--- src/rtl/demux_word_router.sv ---
// Purpose : steer a serial bit stream to one of two channels and pack WIDTH bits (LSB first) per word.
// Latency : the completing bit's acceptance edge loads outN_data/outN_valid (visible right after that edge).
// Backpr. : in_ready drops only when the selected channel's completing bit would overwrite an unconsumed word.
//
// Ports:
//   clk, rst_n                  clock, synchronous active-low reset
//   in_bit, in_sel, in_valid    serial bit, destination channel, bit valid
//   in_ready                    bit accepted this cycle (combinational from in_sel, outN_ready, state)
//   out0_data/valid/ready       channel 0 word handshake
//   out1_data/valid/ready       channel 1 word handshake
module demux_word_router #(
  parameter int WIDTH = 8
) (
  input  logic             clk,
  input  logic             rst_n,
  input  logic             in_bit,
  input  logic             in_sel,
  input  logic             in_valid,
  output logic             in_ready,
  output logic [WIDTH-1:0] out0_data,
  output logic             out0_valid,
  input  logic             out0_ready,
  output logic [WIDTH-1:0] out1_data,
  output logic             out1_valid,
  input  logic             out1_ready
);

  if (WIDTH < 2 || WIDTH > 32) begin : g_bad_width
    $error("demux_word_router: WIDTH must be within 2..32");
  end

  localparam int             CW   = (WIDTH > 2) ? $clog2(WIDTH) : 1;
  localparam logic [CW-1:0]  LAST = CW'(WIDTH - 1);

  // Per-channel state, index 0/1 = channel 0/1.
  logic [1:0][CW-1:0]    cnt_q;
  logic [1:0][WIDTH-2:0] sreg_q;
  logic [1:0][WIDTH-1:0] data_q;
  logic [1:0]            vld_q;

  logic [1:0]            out_rdy;
  logic [1:0]            at_last;
  logic [1:0]            take;
  logic [1:0][WIDTH-2:0] asm_next;
  logic                  sel_stall;

  assign out_rdy = {out1_ready, out0_ready};

  always_comb begin
    logic [WIDTH-1:0] cat;
    cat      = '0;
    at_last  = '0;
    take     = '0;
    asm_next = '0;
    for (int c = 0; c < 2; c++) begin
      at_last[c]  = (cnt_q[c] == LAST);
      take[c]     = in_valid & in_ready & (in_sel == c[0]);
      // Shift right so the first bit of a word ends up in bit 0 after WIDTH-1 shifts.
      cat         = {in_bit, sreg_q[c]};
      asm_next[c] = cat[WIDTH-1:1];
    end
  end

  // Only the selected channel can stall the input; the other channel's backpressure is irrelevant.
  assign sel_stall = at_last[in_sel] & vld_q[in_sel] & ~out_rdy[in_sel];
  assign in_ready  = rst_n & ~sel_stall;

  always_ff @(posedge clk) begin
    if (!rst_n) begin
      cnt_q  <= '0;
      sreg_q <= '0;
      data_q <= '0;
      vld_q  <= '0;
    end else begin
      for (int c = 0; c < 2; c++) begin
        if (take[c]) begin
          if (at_last[c]) begin
            data_q[c] <= {in_bit, sreg_q[c]};
            cnt_q[c]  <= '0;
          end else begin
            sreg_q[c] <= asm_next[c];
            cnt_q[c]  <= cnt_q[c] + CW'(1);
          end
        end
        // A completing bit wins over a same-edge consume: the new word replaces the old one.
        if (take[c] && at_last[c]) begin
          vld_q[c] <= 1'b1;
        end else if (out_rdy[c]) begin
          vld_q[c] <= 1'b0;
        end
      end
    end
  end

  assign out0_data  = data_q[0];
  assign out0_valid = vld_q[0];
  assign out1_data  = data_q[1];
  assign out1_valid = vld_q[1];

endmodule

--- config.mk ---
export PLATFORM = ihp-sg13g2
export DESIGN_NAME = demux_word_router
export DESIGN_NICKNAME = d
export VERILOG_FILES = /design/src/rtl/demux_word_router.sv
export SDC_FILE = /design/constraint.sdc
export NUM_CORES = 1
export LEC_CHECK = 0
export BUFFER_PORTS_ARGS = -buffer_cell sg13g2_buf_2
export CAP_MARGIN = 0
export CORE_MARGIN = 22
export CORE_UTILIZATION = 35
export DETAILED_ROUTE_END_ITERATION = 8
export PLACE_DENSITY_LB_ADDON = 0.05
export REMOVE_ABC_BUFFERS = 1
export SLEW_MARGIN = 20
export SYNTH_ARGS = -nofsm -noshare
export SYNTH_HDL_FRONTEND = slang
export SYNTH_SLANG_ARGS = --single-unit
--- constraint.sdc ---
create_clock -name clk -period 3.2 [get_ports clk]
set_clock_uncertainty 0.2 [all_clocks]
set_input_delay 0.48 -clock clk [delete_from_list [all_inputs] [get_ports clk]]
set_output_delay 0.48 -clock clk [all_outputs]
set_load 0.01 [all_outputs]
* Word-level counts from Yosys, hierarchy flattened
Index checks and enable logic that the tools add are counted.
** Storage, ports and cells
- Register bits :: 38
- Input bits :: 7
- Word-level logic and storage cells :: 44
- Output and inout port bits :: 19
** Cells by class
- $lt $le $gt $ge :: 1
- Muxes and demuxes :: 12
- Equality and inequality tests :: 2
- Bitwise logic cells :: 11
- Add/subtract/negate cells :: 2
- Reductions and logical operators :: 8
** Operators by type and width (count)
- $mux W1 :: 10
- $reduce_and A2 Y1 :: 4
- $add A3 B1 Y3 const B :: 2
- $and A1 B1 Y1 :: 6
- $eq A3 B3 Y1 const B :: 2
- $mux W3 :: 2
- $not A1 Y1 :: 5
- $reduce_bool A2 Y1 :: 2
- $logic_and A1 B1 Y1 :: 2
- $lt A1 B2 Y1 const B :: 1

* Longest topological paths before layout
Gate-level depths: netlist of run 1.
- Word-level depth :: 11
- Gate-level depth with buffers :: 4

* Worst setup path after synthesis of run 1
OpenSTA, ideal clock, no wires.
- Path kind :: input-to-output
- Start point :: input rst_n
- End point :: output in_ready
- Stages :: 3
- Path slack :: 1.660 ns
- Arrival time :: 0.860 ns
- Buffers on the path :: 2
- Path through :: buf_4 buf_1 and3_1
** Between the ends
- Cells in the longest elaborated chain, start to end :: 1
** Ends and longest elaborated chain
- from (decl) :: RTL line 15 : input logic rst_n,
- $and A1 B1 Y1 :: RTL line 66 : assign in_ready = rst_n & ~sel_stall;
- to (decl) :: RTL line 19 : output logic in_ready,
No other way between the ends.

* Worst setup path in the final report of run 1
- Start point :: input in_sel
- End point :: output in_ready
** Between the ends
- Cells in the longest elaborated chain, start to end :: 6
- Elaborated cells on any way between the ends :: 11
** Ends and longest elaborated chain
- from (decl) :: RTL line 17 : input logic in_sel,
- $mux W1 (implied by the code) (2 in a row) :: RTL line 65 : assign sel_stall = at_last[in_sel] & vld_q[in_sel] & ~out_rdy[in_sel];
- $and A1 B1 Y1 or $not A1 Y1 (tied branches) :: RTL line 65
- $and A1 B1 Y1 (*) :: RTL line 65
- $not A1 Y1 (*) :: RTL line 66
- $and A1 B1 Y1 (*) :: RTL line 66
Mark *: on every way between the ends. The rest lies on a longest branch, timed or not. The select of a mux whose other input is x is not followed.

==> metrics list, run 1 <==
- Outcome: finished, final reports clean
- Measured against its own limit, the worst slew margin works out to 0.901.
- Peak ir drop on the vdd network: 0.00207 V
- Once placement completed, the tool counted placed cells totaling 209.
- LEAKAGE: 343 nW
* Beginning of the worst register-to-register path: cnt_q[4]
- P&R area growth vs syn: 18.8%
* Setup violation total in the final timing report: 0
- After synthesis, the share of cell area in mux cells is 0.171.
- Maximum number of pins on one net before global-route repair: 9
- Critical path's top delay family: simple AND/OR/NAND/NOR gates
- Dividing the detail-routed wire length by the instance count gives 22.1 um.
* Power spent charging and discharging nets: 0.127 mW
- Top cell type by total area after synthesis: dfrbpq_1
* Final critical-path setup slack: 1.42 ns
- Post-CTS Resized: 0
- Together, buffers and inverters on the worst path number 3.
* Warnings, synthesis: 1
* Crit. End Element: output pin
- Of the total synthesized cell area, the portion taken by AND, OR, NAND and NOR gates is 0.169.
* Start point of the worst hold path: cnt_q[2]
- The worst hold path passes through 2 cells.
- Detailed placement finished with a half-perimeter wire length of 3740 um.
- Routed Antenna Nets: 0
* Max-slew violation count: 0
- Switching share of power: 0.143
- The die covers 0.0194 mm2.
* Critical R2R Capture: out1_data[5]
* Area fraction of the dominant cell type after synthesis: 0.585
- For this run, the post-layout net count is 227.
- CTS tree: done
- Combinational family with the most area after synthesis: multiplexers
- Fraction of the cycle the final worst path needs: 0.558
* Final hold slack: 0.117 ns
- The clock passes through at most 2 buffers.
* Post-synthesis share of cell area spent on xor and xnor gates: 0
* Metal4 Wirelength: 2 um
- Hold repair after CTS inserted 0 buffers.
- Data arrival time of the critical path: 1.10 ns
- For the worst flop-to-flop path, the logic depth is 4.
- Adding up every negative setup slack in the final design gives 0 ns.
* Flop and latch count out of synthesis: 38
- Critical Path Start Type: primary input
- For the worst-skew pair, the clock arrives at the later sink with an insertion delay of 0.23 ns.
- Crit path max-delay cell type: nand4_1
- Number of global-route vias before repair: 1225
- Share of total power in combinational logic: 0.030
- Cell Rows: 25
* RSZ-0062 raised after global routing: no
- Cell internal power was estimated by the tool at 0.762 mW.
- Of all nets on the critical path, the largest fanout is 8.
- Sequential share of the synthesized area: 0.585
- Initial antenna violation count: 0
- In this run the horizontal extent of the chip is 139 um.
- The first global-routing pass estimated 7620 um of wire.
- Of the total power, registers draw 0.729.
- Clock-pin slew of the registers on the worst-case setup and hold paths: 0.04 ns
- The number of setup buffers added after CTS is 0.
- Crit-path max cell delay: 0.21 ns
- Pins over their fanout limit: 0
- The first routing iteration left 73 violations.
* Cells after synthesis: 146
* Number of clock sinks: 38
- Fraction of layout instances using a drive strength above 1: 0.168
* Post-route insts no fill: 220
- The first detailed-routing pass ran for 4 iterations.
* Die Y-Extent: 139 um
* DR vias: 1117
- Number of well taps: 0
- By instance count, the cell type seen most on the critical path is buf_2.
- In this run the power density over the cells is 235 mW/mm2.
- DRC Markers: 0
- The initial utilization of the core area, before any placement, comes to 0.354.
- Routed Wire Length: 4860 um
- The number of different library cells used by synthesis comes to 24.
- The area fraction in compound gates after synthesis came to 0.0365.
- Congestion Overflow GR: 0
* Final critical delay including setup and external delays: 1.78 ns
- Classification of the worst setup path: primary input to output pin
- Actual slew at the worst max-slew pin: 0.248 ns
- For this design the top-level I/O count stands at 26.
- The tree is rooted in a buf_4.
* Hold worst-path end: cnt_q[2]
- Highest metal layer with signal wires: Metal4
* Synth area leaders: dfrbpq_1 58%, mux2_1 17%, and2_1 9.7%
* Ratio of routed vias to standard cells: 5.08
- In the final routing, the length of wire on Metal2 measures 2550 um.
* Antenna diode count: 0
- Power share of the clock group: 0.240
- Based on the critical path, the design can be clocked at up to 0.560 GHz.
- GPL Wtd Cong: 0.494
- Tightest Hold Check Type: flop to flop
- Buffers placed on the I/O ports in this run total 25.
- Setup slack after placement: 1.41 ns
- For this run, the total global-route usage over all layers was measured as 0.0373.
- Number of buffers created by CTS: 9
- Summing internal, switching and leakage power gives 0.890 mW.
- Syn Std Cell Area: 0.00318 mm2
* Core outline area: 0.00898 mm2
- Detailed routing placed a total of 2310 um of wire on Metal3.
- The critical path goes through buf_2 -> buf_1 -> nand4_1 -> and3_1 -> buf_2.
* Data required time of the worst path: 2.52 ns
- In this run the mean area of a mapped cell was 21.8 um2.
* Reg2Reg Setup Slack: 1.89 ns
* Level count of the clock H-tree: 3
- Max cap viols: 0
- The number of hold violations in the final report is 0.
## worst register-to-register path, stage by stage (launching register included)
cell and delay (ns):
dfrbpq_1 0.21, and3_2 0.18, nand4_1 0.18, buf_1 0.24
mux2_1 0.19
## logic make-up after synthesis
family / after synthesis
multiplexers: 30
other: 1
buffers and inverters: 10
flip-flops: 38
AO/OA/AOI/OAI: 12
AND/OR/NAND/NOR: 55
## per-layer routing
metal,vias to the layer above,global-route usage
Metal4,0,0
Metal1,639,-
Metal3,2,0.0636
Metal5,-,0
Metal2,476,0.0883
## registers in the layout, summed over array words and instances (netlist names)
name,count
asm_next,12
cnt_q,6
out0_data,8
out1_data,8
vld_q,2
sreg_q,2
## power groups by stage
stage                     Sequential (mW)  Combinational, mW  Clock [mW]
after floorplan                     0.656             0.0153           0
after global placement              0.657             0.0267           0
after detailed placement            0.657             0.0269           0
after CTS                           0.648             0.0270       0.224
after global routing                0.648             0.0310       0.244
final                               0.649             0.0271       0.214
## final cells by class
cell class | instances | area, um2
Clock buffer | 9 | 131
Clock inverter | 2 | 10.9
Fill cell | 542 | 5200
Inverter | 3 | 16.3
Multi-Input combinational cell | 97 | 1200
Sequential cell | 38 | 1860
Tie cell | 38 | 276
Timing Repair Buffer | 33 | 285
## through the flow
| stage | utilization | cell area (um2) |
|---|---|---|
| 2_1_floorplan | - | 3350 |
| 3_3_place_gp | 0.405 | 3640 |
| 3_5_place_dp | 0.405 | 3640 |
| 4_1_cts | 0.421 | 3780 |
| 5_1_grt | 0.421 | 3780 |
| 6_report | 0.421 | 3780 |
## worst max-delay path by stage
| stage | cells after the start | to | startpoint | slack, ns |
|---|---|---|---|---|
| after floorplan | 3 | in_ready | out0_ready | 1.67 |
| after global placement | 5 | in_ready | in_sel | 1.39 |
| after detailed placement | 5 | in_ready | in_sel | 1.41 |
| after CTS | 5 | in_ready | in_sel | 1.40 |
| after global routing | 5 | in_ready | in_sel | 1.34 |
| final | 5 | in_ready | in_sel | 1.42 |
## Yosys cell counts
library cell and count:
a21o_1 2, a21oi_1 8, and2_1 34, and3_1 4, and3_2 1, and4_1 1, buf_1 1, buf_2 1
buf_4 4, buf_8 1, dfrbpq_1 38, inv_1 3, mux2_1 30, nand2b_1 3, nand3_1 3, nand3b_1 1
nand4_1 3, nor2_1 1, nor2_2 1, nor2b_2 1, nor3_1 1, o21ai_1 2, or3_1 1, tiehi 1
## layout by cell type (no fill, tap or decap)
master    instances
a21oi_1           8
buf_1             8
and3_1            4
nand2b_1          3
buf_4             9
and2_1           34
tiehi            38
buf_2            25
nor2b_2           1
a21o_1            2
and3_2            1
nor3_1            1
and4_1            1
mux2_1           30
nand3_1           3
dfrbpq_1         38
nand3b_1          1
nand4_1           3
o21ai_1           2
or3_1             1
nor2_1            1
inv_1             5
nor2_2            1
(Power assumes the default switching activity.)
==> run 2, diff against run 1 <==
==> constraint.sdc (replaced) <==
create_clock -name clk -period 1.8 [get_ports clk]
set_clock_uncertainty 0.2 [all_clocks]
set_input_delay 0.27 -clock clk [delete_from_list [all_inputs] [get_ports clk]]
set_output_delay 0.27 -clock clk [all_outputs]
set_load 0.01 [all_outputs]
==> metrics list, run 2 (same netlist as run 1, synthesis figures left out) <==
- Final hold slack: 0.0594 ns (was 0.117 ns)
* Crit. End Element: output pin (unchanged)
- Fin. Hold Viols: 0 (unchanged)
- The class of the most critical hold timing path was primary input to flop (was flop to flop).
- Classification of the worst setup path: flop to output pin (was primary input to output pin)
- The count of buffers added by post-CTS timing repair for setup was 0 (unchanged).
- The source-to-sink clock delay at the later pin of the worst-skew pair came to 0.22 ns (was 0.23 ns).
- The leftover overflow at the end of global routing was 0 (unchanged).
- The peak supply drop was 0.00189 V (was 0.00207 V).
- The standard cell with the maximum stage delay on the critical path was dfrbpq_1 (was nand4_1).
- Ratio of routed vias to standard cells: 5.27 (was 5.08)
- The die height came to 139 um (unchanged).
* Routed Wire Length: 5060 um (was 4860 um)
- Width of the die: 139 um (unchanged)
* Multi-input logic area: 0.00120 mm2 (unchanged)
* First-pass GRT wire length: 8170 um (was 7620 um)
- The quantity of hold-fixing buffers added after cts came to 0 (unchanged).
* Critical R2R Capture: out1_data[2] (was out1_data[5])
- The die outline area came to 0.0194 mm2 (unchanged).
- Depth of the worst register-to-register path: 4 (unchanged)
- The post-cts repair resize count came to 0 (unchanged).
- The arrival time of data at the critical path endpoint is 1.02 ns (was 1.10 ns).
* Number of I/O pins: 26 (unchanged)
* Fraction of layout instances using a drive strength above 1: 0.173 (was 0.168)
* Clock-pin slew of the registers on the worst-case setup and hold paths: 0.04 ns (about the same)
* Port-buffer cells: 25 (unchanged)
* Start point of the worst hold path: in_bit (was cnt_q[2])
* Overall routing resource usage: 0.0391 (was 0.0373)
* Hold worst-path end: asm_next[12] (was cnt_q[2])
- The number of inserted diodes was 0 (unchanged).
- Number of buffers created by CTS: 9 (unchanged)
* CTS tree: done (unchanged)
* Data required time of the worst path: 1.33 ns (was 2.52 ns)
- The area of the core is 0.00898 mm2 (unchanged).
- DR vias: 1159 (was 1117)
* RSZ-0062 raised after global routing: no (unchanged)
- The remaining antenna violation count was 0 (unchanged).
- Beginning of the worst register-to-register path: cnt_q[4] (unchanged)
- Number of search-and-repair iterations in the first detailed-routing pass: 4 (unchanged)
- The number of max-slew violations in the final report is 0 (unchanged).
- The final sum of negative setup slack is 0 ns (unchanged).
- The routability-driven placement congestion ratio came to 0.495 (was 0.494).
* P&R area growth vs syn: 18.8% (about the same)
- The pin count of the biggest net entering global routing was 9 (unchanged).
* Final critical delay including setup and external delays: 1.49 ns
* Root buf cell: buf_4 (unchanged)
- The cell depth of the worst min-delay path is 2 (unchanged).
- The post-DP HPWL is 3930 um (was 3740 um).
* Metal4 Wirelength: 16 um (was 2 um)
- Maximum count of clock buffers along a single path: 2 (unchanged)
* Total power density per cell area: 417 mW/mm2 (was 235 mW/mm2)
- The initial antenna violation count came to 0 (unchanged).
- Level count of the clock H-tree: 3 (unchanged)
- The transition time at the pin with the least slew margin came to 0.237 ns (was 0.248 ns).
* Area used by sequential logic in the layout: 0.00186 mm2 (unchanged)
* Relative max-transition margin: 0.905 (was 0.901)
* Fraction of the cycle the final worst path needs: 0.828
* Cell Chain, Critical Path: and3_2 -> nand4_1 -> and3_1 -> buf_2 (was buf_2 -> buf_1 -> nand4_1 -> and3_1 -> buf_2)
- Critical Path Start Type: flop (was primary input)
* Upper clock frequency limit: 0.671 GHz
- The final routed wire length divided by cell count was 23.0 um (was 22.1 um).
* LEAKAGE: 339 nW (was 343 nW)
- Number of global-route vias before repair: 1315 (was 1225)
- The max capacitance violation total is 0 (unchanged).
* Number of clock sinks: 38 (unchanged)
- Outcome: finished, final reports clean (unchanged)
* Number of well taps: 0 (unchanged)
* Count of fill cells added during filler insertion: 556 (was 542)
- Crit-path max cell delay: 0.21 ns (about the same)
- Setup violation total in the final timing report: 0 (unchanged)
- The starting density of the core came to 0.354 (unchanged).
- DR WL Metal3: 2540 um (was 2310 um)
* Pins over their fanout limit: 0 (unchanged)
- The number of remaining DRC errors was 0 (unchanged).
* Post-route Metal2 wirelength: 2500 um (was 2550 um)
* Cell Rows: 25 (unchanged)
- The total number of nets in the final design came to 227 (unchanged).
* Flip-flop count of the largest register after layout: 12 (unchanged)
- First DRT Iteration DRCs: 29 (was 73)
- Peak fanout along the critical path: 4 (was 8)
* Reg2Reg Setup Slack: 0.50 ns (was 1.89 ns)
- Highest-count cells in the layout ignoring fill and taps: 38 x dfrbpq_1, 38 x tiehi, 34 x and2_1 (unchanged)
run 2: cell types whose count changed in the layout (fill, tap and decap cells not counted):
cell / previous run / this run
buf_1: 8 / 7
buf_2: 25 / 26
run 2: final cells by class:
class	instances	share of cell area
Clock inverter	2	0.00288
Sequential cell	38	0.492
Clock buffer	9	0.0345
Multi-Input combinational cell	97	0.317
Timing Repair Buffer	33	0.0758
Tie cell	38	0.0729
Inverter	3	0.00432
run 2: worst max-delay path by stage:
| stage | start | end | slack [ns] | cells after the start |
|---|---|---|---|---|
| after floorplan | cnt_q[4] | out1_data[0] | 0.49 | 3 |
| after detailed placement | in_valid | out0_data[4] | 0.38 | 4 |
| after CTS | cnt_q[4] | in_ready | 0.28 | 4 |
| after global placement | in_valid | out0_data[1] | 0.40 | 4 |
| final | cnt_q[4] | in_ready | 0.31 | 4 |
| after global routing | cnt_q[4] | in_ready | 0.21 | 4 |
run 2: worst max-delay path: cells and delay by family (launching register included):
kind,cells,cell delay [ns]
buffers and inverters,1,0.08
flip-flops,1,0.21
AND/OR/NAND/NOR,3,0.50
run 2: routing by layer:
metal | vias to the layer above | global-route usage | share of wire
Metal1 | 643 | - | -
Metal2 | 510 | 0.0895 | 0.49
Metal3 | 6 | 0.0692 | 0.50
Metal4 | 0 | 0 | 0.0032
Metal5 | - | 0 | 0
run 2: metrics by stage:
stage                     instances  worst slack [ns]  power [mW]  cell area [um2]   util
after floorplan                 176             0.494        1.19             3350      -
after global placement          209             0.396        1.22             3640  0.405
after detailed placement        209             0.379        1.22             3640  0.405
after CTS                       220             0.284        1.60             3780  0.421
after global routing            220             0.214        1.64             3780  0.421
final                           220             0.310        1.58             3780  0.421
run 2: where the power goes:
part | switching [mW] | internal (mW)
combinational | 0.0303 | 0.0192
clock | 0.189 | 0.186
sequential | 0.00379 | 1.15
==> run 3, diff against run 2 <==
--- a/config.mk
+++ b/config.mk
@@ -5,6 +5,7 @@
 export SDC_FILE = /design/constraint.sdc
 export NUM_CORES = 1
 export LEC_CHECK = 0
+export ABC_AREA = 1
 export BUFFER_PORTS_ARGS = -buffer_cell sg13g2_buf_2
 export CAP_MARGIN = 0
 export CORE_MARGIN = 22
==> constraint.sdc (replaced) <==
create_clock -name clk -period 1.5 [get_ports clk]
set_clock_uncertainty 0.2 [all_clocks]
set_input_delay 0.225 -clock clk [delete_from_list [all_inputs] [get_ports clk]]
set_output_delay 0.225 -clock clk [all_outputs]
set_load 0.01 [all_outputs]
==> metrics list, run 3 <==
- Outcome: finished, final reports clean (unchanged)
- The starting density of the core is 0.359 (was 0.354).
* Critical Path Start Type: flop (unchanged)
- The setup slack at placement was 0.0469 ns (was 0.379 ns).
- The maximum clock insertion buffer count came to 2 (unchanged).
- Max-slew violation count: 0 (unchanged)
* Cell Rows: 26 (was 25)
- Power share of the clock group: 0.235 (was 0.238)
- Leading cell type by number of instances after synthesis: nand2_1 (was dfrbpq_1)
- Warnings, synthesis: 1 (unchanged)
- Fraction of the cycle the final worst path needs: 0.906
- The final cell count without fillers came to 328 (was 220).
* GPL Wtd Cong: 0.493 (was 0.495)
- Highest-count cells in the layout ignoring fill and taps: 54 x nand2_1, 38 x dfrbpq_1, 38 x tiehi (was 38 x dfrbpq_1, 38 x tiehi, 34 x and2_1)
* Cells after synthesis: 238 (was 146)
* Overall routing resource usage: 0.0439 (was 0.0391)
* Peak fanout along the critical path: 8 (was 4)
- The worst setup slack after layout came to 0.141 ns (was 0.310 ns).
* Width of the die: 145 um (was 139 um)
* RSZ-0062 raised after global routing: no (unchanged)
- Sequential share of the synthesized area: 0.525 (was 0.585)
- Clock-pin slew of the registers on the worst-case setup and hold paths: 0.04 ns (about the same)
- First DRT Iteration DRCs: 54 (was 29)
* CP dominant cell by count: nand2_1
- The leakage component of the power came to 361 nW (was 339 nW).
- The utilization of the core after routing is 0.439 (was 0.421).
* Total power density per cell area: 458 mW/mm2 (was 417 mW/mm2)
- DRC Markers: 0 (unchanged)
- The delay contributed by the slowest stage of the critical path is 0.19 ns (was 0.21 ns).
- Mean area per synthesized cell: 14.9 um2 (was 21.8 um2)
- Root buf cell: buf_4 (unchanged)
* Routed Wire Length: 6170 um (was 5060 um)
* Setup violation total in the final timing report: 0 (unchanged)
- Sum of net half-perimeters after detailed placement: 4740 um (was 3930 um)
- The arrival time of data at the critical path endpoint is 1.26 ns (was 1.02 ns).
* Crit path max-delay cell type: dfrbpq_1 (unchanged)
* First-pass GRT wire length: 10200 um (was 8170 um)
* Unique masters post-synth: 19 (was 24)
- Multi-input logic area: 0.00140 mm2 (was 0.00120 mm2)
* Flop and latch count out of synthesis: 38 (unchanged)
- Actual slew at the worst max-slew pin: 0.172 ns (was 0.237 ns)
- The area of the core is 0.00986 mm2 (was 0.00898 mm2).
- Crit. End Element: flop (was output pin)
* Port-buffer cells: 25 (unchanged)
* Number of nets at the end of the flow: 335 (was 227)
- Syn Std Cell Area: 0.00354 mm2 (was 0.00318 mm2)
- Congestion Overflow GR: 0 (unchanged)
- Sequential power share: 0.704 (was 0.731)
* Classification of the worst setup path: flop to flop (was flop to output pin)
- The fraction of final layout cells sized beyond drive strength 1 is 0.143 (was 0.173).
- The area growth from synthesis to final layout was 22.3% (was 18.8%).
- Power spent charging and discharging nets: 0.318 mW (was 0.223 mW)
- The source-to-sink clock delay at the later pin of the worst-skew pair came to 0.23 ns (was 0.22 ns).
* Tightest Hold Check Type: flop to flop (was primary input to flop)
- Pins over their fanout limit: 0 (unchanged)
- Synth area leaders: dfrbpq_1 53%, nand2_1 11%, nand4_1 9.2% (was dfrbpq_1 58%, mux2_1 17%, and2_1 9.7%).
- The worst-case headroom to the max-slew limit is 0.932 (was 0.905).
- Most common library cell in the layout ignoring fill and taps: nand2_1
- The portion of synthesized cell area occupied by the leading cell type is 0.525 (was 0.585).
- Fin. Hold Viols: 0 (unchanged)
- The clock tree from TritonCTS was done (unchanged).
- The routed via count divided by cell count came to 5.09 (was 5.27).
* Floorplan die area: 0.0209 mm2 (was 0.0194 mm2)
* Number of global-route vias before repair: 1810 (was 1315)
* Switching share of power: 0.160 (was 0.141)
- Cell total after placement: 315 (was 209)
- The final routed wire length divided by cell count was 18.8 um (was 23.0 um).
- The total number of H-tree levels is 3 (unchanged).
* Antenna diode count: 0 (unchanged)
- Number of buffers created by CTS: 9 (unchanged)
- The number of vias in the routed layout is 1671 (was 1159).
- Top post-synthesis cells by count: 54 x nand2_1, 38 x dfrbpq_1, 32 x nor2b_1, 30 x nand4_1, 24 x inv_1 (was 38 x dfrbpq_1, 34 x and2_1, 30 x mux2_1, 8 x a21oi_1)
- The count of buffers added by post-CTS timing repair for setup was 0 (unchanged).
- The well tap count is 0 (unchanged).
- Share of total power in combinational logic: 0.061 (was 0.031)
- Overall power of the completed layout: 1.99 mW (was 1.58 mW)
- Synth Flop Type: dfrbpq_1 (unchanged)
- The required time at the worst-slack endpoint came to 1.40 ns (was 1.33 ns).
- For the finished layout, the period the worst path requires is 1.36 ns.
* Number of I/O pins: 26 (unchanged)
- Max cap viols: 0 (unchanged)
- The number of flip-flops in the largest register was 12 (unchanged).
- Internal power: 1.67 mW (was 1.36 mW)
* Peak ir drop on the vdd network: 0.00352 V (was 0.00189 V)
- The pin count of the biggest net entering global routing was 9 (unchanged).
* Cell Chain, Critical Path: nand2_1 -> nor2_1 -> nand2_1 -> nand2_1 -> nor3_2 -> buf_2 -> nand3_1 -> buf_1 -> nand2b_1 -> nor2b_1 (was and3_2 -> nand4_1 -> and3_1 -> buf_2)
* Area used by sequential logic in the layout: 0.00186 mm2 (unchanged)
- Sum of negative setup slack: 0 ns (unchanged)
- Die Y-Extent: 145 um (was 139 um)
- The count of filler cells inserted in the layout was 624 (was 556).
* Number of clock sinks: 38 (unchanged)
* Top cell type by total area after synthesis: dfrbpq_1 (unchanged)
- Static timing analysis puts the maximum clock frequency at 0.736 GHz.
- Initial antenna violation count: 0 (unchanged)
* Routed Antenna Nets: 0 (unchanged)
- Number of search-and-repair iterations in the first detailed-routing pass: 4 (unchanged)
## run 3: changes by cell type in the layout (fill, tap and decap cells not counted), moves of 3 or more
cell      change
nand2b_1     +14
buf_1        +15
nand4_1      +27
nand3_1       +3
mux2_1       -30
inv_1        +21
nor2b_1      +32
nor2_1        +5
and2_1       -34
and3_1        -4
buf_2         +5
nand2_1      +54
## run 3: what timing repair did
action / CTS / global route
hold buffers: 2 / 0
endpoints found under the setup margin: 0 / 19
resized for setup: 0 / 4
hold endpoints to repair: 2 / 0
## run 3: worst paths after layout
check,from,endpoint,slack (ns),cells after the start
worst min-delay path,cnt_q[2],cnt_q[2],0.1,2
worst min register to register,cnt_q[2],cnt_q[2],0.1,2
worst max register to register,cnt_q[0],out1_data[5],0.14,10
worst max-delay path,cnt_q[0],out1_data[5],0.14,10
## run 3: worst max-delay path: cells and delay by family (launching register included)
kind	cells	cell delay [ns]
and+or+nand+nor	8	0.58
DFF	1	0.19
buffers and inverters	2	0.27
## run 3: stage by stage
stage | cell area (um2) | hold WS [ns]
6_report | 4330 | 0.0977
5_1_grt | 4330 | 0.120
4_1_cts | 4320 | 0.101
3_5_place_dp | 4150 | 0.0883
3_3_place_gp | 4150 | 0.0888
2_1_floorplan | 3680 | 0.0680
## run 3: cells by family (layout without fill, tap and decap cells)
group,Yosys count,after routing,synth area share
compound gates,6,6,0.0154
buf+inv,40,93,0.0763
flops,38,38,0.525
other cells,1,38,0.00205
simple gates,153,153,0.381
## run 3: cell type report
class / count / area share
Tie cell: 38 / 0.0637
Clock buffer: 9 / 0.0302
Inverter: 25 / 0.0318
Sequential cell: 38 / 0.430
Timing Repair Buffer: 57 / 0.118
Multi-Input combinational cell: 159 / 0.324
Clock inverter: 2 / 0.00251
## run 3: power by group through the flow
stage	clock, mW	sequential (mW)	combinational [mW]
finish	0.467	1.40	0.122
global route	0.522	1.40	0.140
CTS	0.488	1.40	0.121
detailed placement	0	1.41	0.118
global placement	0	1.41	0.119
floorplan	0	1.41	0.0701
## run 3: routing by layer
metal | part of all wire | GRT usage | wire length (um)
Metal5 | 0 | 0 | 0
Metal4 | 0.0062 | 0 | 38
Metal3 | 0.50 | 0.0761 | 3100
Metal2 | 0.49 | 0.102 | 3040
